===== src/rtl/packet_buffer.sv =====
// Ingress packet buffer: strips the one-word header from each AXI4-Stream packet,
// queues payload words with their valid-byte count, and fans each word out as byte lanes.
module packet_buffer #(
  parameter  int AXI_WIDTH    = 64,
  parameter  int OUTPUT_WIDTH = 8,
  parameter  int FIFO_DEPTH   = 16,
  localparam int NUM_LANES    = AXI_WIDTH / OUTPUT_WIDTH
) (
  input  logic                                    clk_i,
  input  logic                                    rst_i,
  input  logic [AXI_WIDTH-1:0]                    tdata_i,
  input  logic                                    tvalid_i,
  input  logic                                    tlast_i,
  output logic                                    tready_o,
  output logic [NUM_LANES-1:0][OUTPUT_WIDTH-1:0]  pkt_tdata_o,
  output logic [NUM_LANES-1:0]                    pkt_tvalid_o,
  input  logic [NUM_LANES-1:0]                    pkt_tready_i
);

  localparam int AW = $clog2(FIFO_DEPTH);
  localparam int CW = $clog2(NUM_LANES) + 1;

  typedef enum logic {HDR, PAY} state_t;

  state_t                   state_reg, state_next;
  logic [15:0]              remaining_reg, remaining_next;
  logic [AW:0]              wr_ptr_reg, rd_ptr_reg;
  logic [NUM_LANES-1:0]     done_reg, done_next;
  logic [AXI_WIDTH+CW-1:0]  mem [FIFO_DEPTH];

  logic                     full, empty, accept, push, pop;
  logic [CW-1:0]            push_cnt, head_cnt;
  logic [AXI_WIDTH-1:0]     head_data;
  logic [NUM_LANES-1:0]     lane_active, xfer;

  assign empty    = (wr_ptr_reg == rd_ptr_reg);
  assign full     = (wr_ptr_reg[AW] != rd_ptr_reg[AW]) &&
                    (wr_ptr_reg[AW-1:0] == rd_ptr_reg[AW-1:0]);
  assign tready_o = rst_i && !full;
  assign accept   = tvalid_i && tready_o;

  // Header/payload parser; payload past the announced length is swallowed.
  always_comb begin
    state_next     = state_reg;
    remaining_next = remaining_reg;
    push           = 1'b0;
    push_cnt       = '0;
    if (accept) begin
      case (state_reg)
        HDR: begin
          remaining_next = tdata_i[AXI_WIDTH-1 -: 16];
          if (!tlast_i) state_next = PAY;
        end
        PAY: begin
          if (remaining_reg != 16'd0) begin
            push           = 1'b1;
            push_cnt       = (remaining_reg >= 16'(NUM_LANES)) ? CW'(NUM_LANES)
                                                               : remaining_reg[CW-1:0];
            remaining_next = remaining_reg - 16'(push_cnt);
          end
          if (tlast_i) state_next = HDR;
        end
        default: state_next = HDR;
      endcase
    end
  end

  assign {head_data, head_cnt} = mem[rd_ptr_reg[AW-1:0]];

  generate
    for (genvar gi = 0; gi < NUM_LANES; gi++) begin : g_lane
      assign lane_active[gi]  = !empty && (CW'(gi) < head_cnt);
      assign pkt_tvalid_o[gi] = lane_active[gi] && !done_reg[gi];
      assign pkt_tdata_o[gi]  = lane_active[gi]
                                ? head_data[AXI_WIDTH-1-gi*OUTPUT_WIDTH -: OUTPUT_WIDTH]
                                : '0;
      assign xfer[gi]         = pkt_tvalid_o[gi] && pkt_tready_i[gi];
    end
  endgenerate

  // A word retires once every active lane has either finished or finishes now.
  assign pop       = !empty && (&(done_reg | xfer | ~lane_active));
  assign done_next = pop ? '0 : (done_reg | xfer);

  always_ff @(posedge clk_i) begin
    if (!rst_i) begin
      state_reg     <= HDR;
      remaining_reg <= '0;
      wr_ptr_reg    <= '0;
      rd_ptr_reg    <= '0;
      done_reg      <= '0;
    end else begin
      state_reg     <= state_next;
      remaining_reg <= remaining_next;
      done_reg      <= done_next;
      if (push) wr_ptr_reg <= wr_ptr_reg + 1'b1;
      if (pop)  rd_ptr_reg <= rd_ptr_reg + 1'b1;
    end
  end

  always_ff @(posedge clk_i) begin
    if (push) mem[wr_ptr_reg[AW-1:0]] <= {tdata_i, push_cnt};
  end

endmodule


===== config.mk =====
export PLATFORM = ihp-sg13g2
export DESIGN_NAME = packet_buffer
export DESIGN_NICKNAME = d
export VERILOG_FILES = /design/src/rtl/packet_buffer.sv
export SDC_FILE = /design/constraint.sdc
export NUM_CORES = 1
export LEC_CHECK = 0
export BUFFER_PORTS_ARGS = -buffer_cell sg13g2_buf_2
export CAP_MARGIN = 25
export CORE_ASPECT_RATIO = 0.5
export CORE_MARGIN = 25
export CORE_UTILIZATION = 32
export CTS_CLUSTER_SIZE = 5
export DETAILED_ROUTE_END_ITERATION = 8
export PLACE_DENSITY = 0.52
export SYNTH_ARGS = -nofsm -noshare
export SYNTH_HDL_FRONTEND = slang
export SYNTH_SLANG_ARGS = --single-unit

===== constraint.sdc =====
create_clock -name clk_i -period 4 [get_ports clk_i]
set_input_delay 0.6 -clock clk_i [delete_from_list [all_inputs] [get_ports clk_i]]
set_output_delay 0.6 -clock clk_i [all_outputs]
set_load 0.01 [all_outputs]

==> results of run 1 <==
## final cells by class
type / instances / area [um^2]
clock buffer: 338 / 15300
fill: 17200 / 180000
inverter: 20 / 111
multi-input combinational: 1826 / 35600
sequential: 1127 / 55200
tie: 1127 / 8180
timing repair buffer: 604 / 4750
## power by group through the flow
stage	clock (mW)	combinational (mW)	sequential, mW
detailed placement	0	2.64	15.9
CTS	17.0	2.66	15.8
global route	17.5	2.83	15.8
finish	16.9	2.62	15.8
global placement	0	2.65	15.9
floorplan	0	2.05	15.9
## routing by layer
metal,vias to the layer above,GRT usage [%],wire length [um]
Metal5,-,0,8
Metal4,2,0.0295,1020
Metal3,132,11.9,92500
Metal1,15800,-,-
Metal2,14200,16.0,104000
## cells in the mapped netlist (2+ instances only)
master    number
a21o_1         6
a21oi_1       27
a21oi_2        2
a221oi_1       3
a22oi_1       12
and2_1        41
and3_1         2
and3_2         3
buf_1        219
buf_16        20
buf_2         36
buf_4         29
buf_8        107
dfrbpq_1    1127
inv_1         19
mux2_1      1025
mux4_1       336
nand2_1      106
nand2b_1       4
nand3_1       11
nand4_1        6
nor2_1        41
nor2_2         4
nor2b_1       58
nor3_1         8
nor4_1         2
nor4_2         6
o21ai_1      104
or2_1          3
or3_1          4
xnor2_1        3
xor2_1         5
## kinds of logic (layout without fill, tap and decap cells)
family | after synthesis | in the layout | synth area share, %
buf+inv | 431 | 962 | 6.08
compound gates | 154 | 154 | 1.52
simple gates | 303 | 303 | 2.72
mux | 1361 | 1361 | 32.5
flops | 1127 | 1127 | 57.1
xor+xnor | 8 | 8 | 0.120
other cells | 1 | 1127 | 0.00750
## worst max-delay path, delay by kind of cell, from the launching register on
kind / cells / cell delay, ns
buf+inv: 7 / 1.66
flops: 1 / 0.25
mux: 2 / 0.33
simple gates: 1 / 0.15
## stage by stage
stage                     utilization [%]  cell area, um^2  power [mW]  std cells  setup slack, ns
after global routing                 39.8           119000        36.2       5042            0.247
after floorplan                         -           105000        17.9       4511             2.02
final                                39.8           119000        35.3       5042            0.593
after global placement               34.7           104000        18.6       4704            0.966
after detailed placement             34.7           104000        18.6       4704            0.936
after CTS                            39.8           119000        35.5       5042            0.424
## worst max path at each step
| stage | startpoint | to | cells after the start |
|---|---|---|---|
| 5_1_grt | register | pkt_tdata_o[47] | 7 |
| 3_3_place_gp | register | pkt_tdata_o[41] | 10 |
| 4_1_cts | register | pkt_tdata_o[42] | 10 |
| 3_5_place_dp | register | pkt_tdata_o[42] | 10 |
| 6_report | register | pkt_tdata_o[41] | 10 |
| 2_1_floorplan | rst_i | mem[13][42] | 12 |
## cells in the final DEF (no fill, tap or decap), types with 8 or more instances in the layout
cell type     n
mux2_1     1025
buf_1       425
o21ai_1     104
nor2b_1      58
a21oi_1      27
nor3_1        8
dfrbpq_1   1127
nand3_1      11
buf_2       173
and2_1       41
nand2_1     106
mux4_1      336
buf_16      337
inv_1        19
nor2_1       41
tiehi      1127
a22oi_1      12
==> results.yml, run 1 <==
outcome:
  status: "finished, violations left"
  violations: "max-fanout violations"
sta:
  drv_fanout: 1
  worst-slew-pin-transition_ns: 0.693
  post-route-period-util_pct: 85.2
  fmax_ghz: 0.294
  min_period_ns: 3.41
  final_max_slew_viol_count: 0
  rsz0062_at_grt: "false"
  maxSlewHeadroom_pct: 72.4
  whs_ns: 0.282
  worst_clock_skew_ns: 0.0418
  setup_viol_count_final: 0
  hold_viol: 0
  finalSetupTns_ns: 0
synth:
  ys_types: 38
  ys.flop_type: "dfrbpq_1"
  synth.avg_cell_area_um2: 28.6
  synthCells: 3385
  yosysTopAreaCell: "dfrbpq_1"
  yosysSeqAreaShare_pct: 57.1
  netlist_top_cells_area: "dfrbpq_1 57%, mux2_1 19%, mux4_1 13%"
  syn_area_um2: 96700
  yosysWarnings: 1
  synth-seq-cells: 1127
  synth_top_area_share_pct: 57.1
layout:
  antennaDiodeCount: 0
  nNetsFinal: 5089
  area_delta_synth_final_pct: 23.2
  drive_above_1_share_pct: 10.6
  largest_reg_flops: 1088
worst_setup_path:
  crit_path_max_incr_delay_ns: 0.30
  crit_slowest_cell: "buf_1"
  path_cells: "buf_1 -> buf_2 -> buf_1 -> buf_1 -> buf_1 -> buf_1 -> mux4_1 -> mux4_1 -> nor2b_1 -> buf_2"
  r2r_slack_ns: 1.31
  start_kind: "register"
  cp_data_arrival_time_ns: 2.81
  worstPathRequired_ns: 3.40
  path_class: "reg -> out"
  cp_max_fo: 8
  ff2ff_path_depth: 10
  crit_path_frequent_cell: "buf_1"
  critPathCaptureType: "output pin"
run:
  drv.max_cap_violation_count: 0
global_routing:
  overflow: 0
  grt_pass1_vias: 33800
  grt_use_total_pct: 6.89
  antenna_found_initial: 5
  grt_max_degree: 17
  grt_pass1_wl_um: 286000
cts:
  clockBufferDepth: 4
  clk_latency_ns: 0.45
  clkSlewWorstSetupHoldPaths_ns: 0.02
  postCtsSetupBuffers: 0
  cts_root_buf: "buf_16"
  htreeDepth: 6
  cts_tree: "built"
  cts-resized-gates: 0
  holdBufCountCts: 0
  cts_sinks: 1127
  cts_buffers: 307
hold_path:
  hold_class: "reg -> reg"
  hold_depth: 2
  hold_end: "mem[11][0]"
  min_from: "mem[11][0]"
place:
  port_buffers: 148
  hpwl_um: 143000
  gp_congestion: 0.435
die:
  die_w_um: 827
  coreArea_um2: 299000
  taps: 0
  boundaryPins: 149
  start_util_pct: 32.3
  fp-row-count: 102
  die_height_um: 439
  die-area_um2: 363000
detailed_routing:
  antenna_left: 0
  wl_um: 197000
  vias: 30100
  route.detailed.drc: 0
  via_per_inst: 5.97
  drt_pass1_iterations: 5
  wl_per_cell_um: 39.1
  drt_iter0_drc: 1082
pwr:
  power.density_nw_per_um2: 296
  p_int_mw: 29.4
  comb_power_share_pct: 7.4
  irDropWorstVdd_mv: 5.56
  power_frac_seq_pct: 44.8
  p_sw_mw: 5.89
  swShare_pct: 16.7
  leakagePower_nw: 12200
  pwr-share-clk_pct: 47.8
(Power assumes the default switching activity.)
==> run 2: changes to the inputs <==
CTS_BUF_LIST = sg13g2_buf_16   (was unset)
==> results.yml, run 2 (synthesis results as in run 1) <==
die:
  start_util_pct: 32.3
  die_height_um: 439
  boundaryPins: 149
  coreArea_um2: 299000
  die_w_um: 827
  taps: 0
  die-area_um2: 363000
  fp-row-count: 102
sta:
  worst-slew-pin-transition_ns: 0.693
  worst_clock_skew_ns: 0.0418
  final_max_slew_viol_count: 0
  min_period_ns: 3.41
  fmax_ghz: 0.294
  drv_fanout: 1
  finalSetupTns_ns: 0
  post-route-period-util_pct: 85.2
  hold_viol: 0
  maxSlewHeadroom_pct: 72.4
  setup_viol_count_final: 0
  rsz0062_at_grt: "false"
layout:
  drive_above_1_share_pct: 10.6
  most-common-layout-cells: "1127 x dfrbpq_1, 1127 x tiehi, 1025 x mux2_1, 425 x buf_1, 337 x buf_16"
  seqCellArea_um2: 55200
  fin_cells: 5042
  largest_reg_flops: 1088
  fillCellCount: 17200
  nNetsFinal: 5089
  antennaDiodeCount: 0
  final_cell_area_um2: 119000
  multi_input_area_um2: 35600
  area_delta_synth_final_pct: 23.2
place:
  port_buffers: 148
  dp.cells: 4704
  hpwl_um: 143000
  place_area_um2: 104000
  gp_congestion: 0.435
cts:
  cts-resized-gates: 0
  cts_tree: "built"
  cts_root_buf: "buf_16"
  htreeDepth: 6
  postCtsSetupBuffers: 0
  clkSlewWorstSetupHoldPaths_ns: 0.02
  cts_sinks: 1127
  cts_buffers: 307
  clk_latency_ns: 0.45
  clockBufferDepth: 4
  holdBufCountCts: 0
detailed_routing:
  vias: 30100
  wl_um: 197000
  wl_metal3_um: 92500
  via_per_inst: 5.97
  drt_iter0_drc: 1082
  wl_metal2_um: 104000
  antenna_left: 0
  route.detailed.drc: 0
  wl_metal4_um: 1020
  drt_pass1_iterations: 5
  wl_per_cell_um: 39.1
pwr:
  leakagePower_nw: 12200
  irDropWorstVdd_mv: 5.56
  power.density_nw_per_um2: 296
worst_setup_path:
  critPathCaptureType: "output pin"
  crit_slowest_cell: "buf_1"
  crit_path_frequent_cell: "buf_1"
  path_cells: "buf_1 -> buf_2 -> buf_1 -> buf_1 -> buf_1 -> buf_1 -> mux4_1 -> mux4_1 -> nor2b_1 -> buf_2"
  cp_data_arrival_time_ns: 2.81
  cp_max_fo: 8
  start_kind: "register"
  worstPathRequired_ns: 3.40
  crit_path_max_incr_delay_ns: 0.30
  path_class: "reg -> out"
global_routing:
  overflow: 0
  grt_use_total_pct: 6.89
  grt_pass1_vias: 33800
  grt_pass1_wl_um: 286000
  antenna_found_initial: 5
  grt_max_degree: 17
hold_path:
  hold_class: "reg -> reg"
outcome:
  status: "finished, violations left"
  violations: "max-fanout violations"
run:
  drv.max_cap_violation_count: 0
run 2: cell types whose count changed in the layout (fill, tap and decap cells not counted):
cell   previous run  this run
inv_4             0         1
buf_8             2         1
run 2: area by class of cell:
class | count | share of cell area [%]
timing repair buffer | 604 | 3.99
inverter | 20 | 0.0929
clock inverter | 1 | 0.00914
clock buffer | 337 | 12.8
tie | 1127 | 6.86
multi-input combinational | 1826 | 29.9
sequential | 1127 | 46.3
run 2: worst max-delay path, delay by kind of cell, from the launching register on:
family	cells	cell delay, ns
buf+inv	7	1.66
mux	2	0.33
simple gates	1	0.15
flops	1	0.25
run 2: per-stage QoR:
| step | util, % | hold WS (ns) | setup slack [ns] | total power [mW] |
|---|---|---|---|---|
| global route | 39.8 | 0.170 | 0.247 | 36.2 |
| floorplan | - | 0.262 | 2.02 | 17.9 |
| detailed placement | 34.7 | 0.276 | 0.936 | 18.6 |
| global placement | 34.7 | 0.271 | 0.966 | 18.6 |
| finish | 39.8 | 0.282 | 0.593 | 35.3 |
| CTS | 39.8 | 0.235 | 0.424 | 35.5 |
run 2: worst paths after layout:
check | start | endpoint | slack [ns] | cells after the start
min reg2reg | mem[11][0] | mem[11][0] | 0.28 | 2
max reg2reg | register | register | 1.31 | 10
min | mem[11][0] | mem[11][0] | 0.28 | 2
max | register | pkt_tdata_o[41] | 0.59 | 10
run 2: where the power goes:
group / switching [mW] / internal (mW) / total (mW)
registers: 0.120 / 15.7 / 15.8
logic: 1.15 / 1.47 / 2.62
clock network: 4.63 / 12.2 / 16.9
total: 5.89 / 29.4 / 35.3
run 2: layer usage:
layer / up-vias / part of all wire (%) / track usage (%)
Metal4: 2 / 0.52 / 0.0295
Metal2: 14200 / 53 / 16.0
Metal5: - / 0.0041 / 0
Metal3: 132 / 47 / 11.9
Metal1: 15800 / - / -
==> run 3: changes to the inputs <==
BUFFER_PORTS_ARGS = unset   (was -buffer_cell sg13g2_buf_2)
DONT_BUFFER_PORTS = 1   (was unset)
PLACE_DENSITY = 0.51   (was 0.52)
==> results.yml, run 3 (synthesis results as in run 1) <==
outcome:
  status: "finished, violations left"
  violations: "max-fanout violations"
sta:
  hold_viol: 0
  worst-slew-pin-transition_ns: 0.663
  drv_fanout: 1
  maxSlewHeadroom_pct: 73.5
  fmax_ghz: 0.300
  post-route-period-util_pct: 83.3
  final_max_slew_viol_count: 0
  rsz0062_at_grt: "false"
  whs_ns: 0.246
  setup_viol_count_final: 0
  finalSetupTns_ns: 0
  min_period_ns: 3.33
  worst_clock_skew_ns: 0.0303
cts:
  postCtsSetupBuffers: 0
  holdBufCountCts: 0
  cts_tree: "built"
  cts_buffers: 307
  clk_latency_ns: 0.44
  cts_sinks: 1127
  htreeDepth: 6
  clkSlewWorstSetupHoldPaths_ns: 0.02
  cts-resized-gates: 0
  clockBufferDepth: 4
  cts_root_buf: "buf_16"
global_routing:
  grt_pass1_wl_um: 280000
  metal4_usage_pct: 0.0589
  grtUsagemetal2_pct: 15.5
  gr-usage-metal3_pct: 11.9
  grt_pass1_vias: 32900
  grt_max_degree: 19
  antenna_found_initial: 2
  grt.busiest_layer: "Metal2"
  overflow: 0
  grt_use_total_pct: 6.78
worst_setup_path:
  path_delay_family: "buffers and inverters"
  cp_data_arrival_time_ns: 2.73
  rr_endpoint: "mem[11][51]"
  start_kind: "register"
  worstPathRequired_ns: 3.40
  path_buf_inv: 5
  r2r_slack_ns: 1.21
  rr_startpoint: "wr_ptr_reg[2]"
  ff2ff_path_depth: 10
  crit_path_frequent_cell: "buf_1"
  path_class: "reg -> out"
  crit_slowest_cell: "buf_1"
  path_cells: "buf_1 -> buf_1 -> buf_1 -> buf_1 -> buf_1 -> mux4_1 -> mux4_1 -> and2_1"
  critPathCaptureType: "output pin"
  crit_path_max_incr_delay_ns: 0.36
  cp_max_fo: 8
detailed_routing:
  wl_metal3_um: 92000
  via_per_inst: 6.07
  wl_per_cell_um: 40.4
  drt_pass1_iterations: 4
  antenna_left: 0
  drt_iter0_drc: 1016
  wl_um: 193000
  wl_metal4_um: 1280
  vias: 29000
  wl_metal2_um: 100000
  route.detailed.drc: 0
pwr:
  pwr-share-clk_pct: 48.0
  comb_power_share_pct: 6.9
  p_sw_mw: 5.72
  power_frac_seq_pct: 45.1
  swShare_pct: 16.3
  power.density_nw_per_um2: 299
  irDropWorstVdd_mv: 4.76
  leakagePower_nw: 12300
  p_int_mw: 29.3
layout:
  antennaDiodeCount: 0
  largest_reg_flops: 1088
  nNetsFinal: 4834
  area_delta_synth_final_pct: 21.1
  drive_above_1_share_pct: 8.36
  most-common-layout-cells: "1127 x dfrbpq_1, 1127 x tiehi, 1025 x mux2_1, 337 x buf_16, 336 x mux4_1"
place:
  port_buffers: 0
  hpwl_um: 138000
  gp_congestion: 0.433
die:
  die_w_um: 827
  die-area_um2: 363000
  start_util_pct: 32.3
  boundaryPins: 149
  coreArea_um2: 299000
  taps: 0
  fp-row-count: 102
  die_height_um: 439
hold_path:
  hold_end: "remaining_reg[4]"
  hold_depth: 1
  hold_class: "in -> reg"
  min_from: "rst_i"
run:
  drv.max_cap_violation_count: 0
==> run 3: worst max-delay path by stage <==
stage / start / cells past startpoint / to / slack (ns)
2_1_floorplan: rst_i / 12 / mem[13][42] / 2.02
3_3_place_gp: register / 9 / pkt_tdata_o[22] / 0.96
3_5_place_dp: register / 9 / pkt_tdata_o[20] / 0.95
4_1_cts: register / 9 / pkt_tdata_o[20] / 0.42
5_1_grt: register / 9 / pkt_tdata_o[22] / 0.22
6_report: register / 8 / pkt_tdata_o[63] / 0.67
==> run 3: routing by layer <==
metal   part of all wire (%)  vias to the layer above
Metal1                     -                    15300
Metal2                    52                    13600
Metal3                    48                      124
Metal4                  0.66                        0
Metal5                     0                        -
==> run 3: per-stage QoR <==
step           cell area [um^2]  instances  power [mW]  util, %  worst slack (ns)
6_report                 117000       4787        35.1     39.1             0.668
5_1_grt                  117000       4787        35.9     39.1             0.219
4_1_cts                  117000       4787        35.2     39.1             0.423
3_5_place_dp             102000       4449        18.4     34.0             0.947
3_3_place_gp             102000       4449        18.4     34.0             0.957
2_1_floorplan            105000       4511        17.9        -              2.02
==> run 3: final cells by class <==
type	instances	area, um^2
Timing Repair Buffer	349	2720
Inverter	20	111
Clock inverter	1	10.9
Tie cell	1127	8180
Sequential cell	1127	55200
Fill cell	17300	182000
Clock buffer	337	15300
Multi-Input combinational cell	1826	35600
==> run 3: worst reg2reg max path: cells and delay by family, from the launching register on <==
kind            cells  stage delay (ns)
simple gates        4             0.97
flops               1             0.26
xor+xnor            1             0.17
mux                 1             0.23
compound gates      1             0.19
buf+inv             3             0.83
==> run 3: power groups by stage <==
stage / combinational, mW / clock [mW] / sequential, mW
global route: 2.59 / 17.5 / 15.8
finish: 2.41 / 16.8 / 15.8
global placement: 2.43 / 0 / 15.9
detailed placement: 2.43 / 0 / 15.9
CTS: 2.44 / 17.0 / 15.8
floorplan: 2.05 / 0 / 15.9
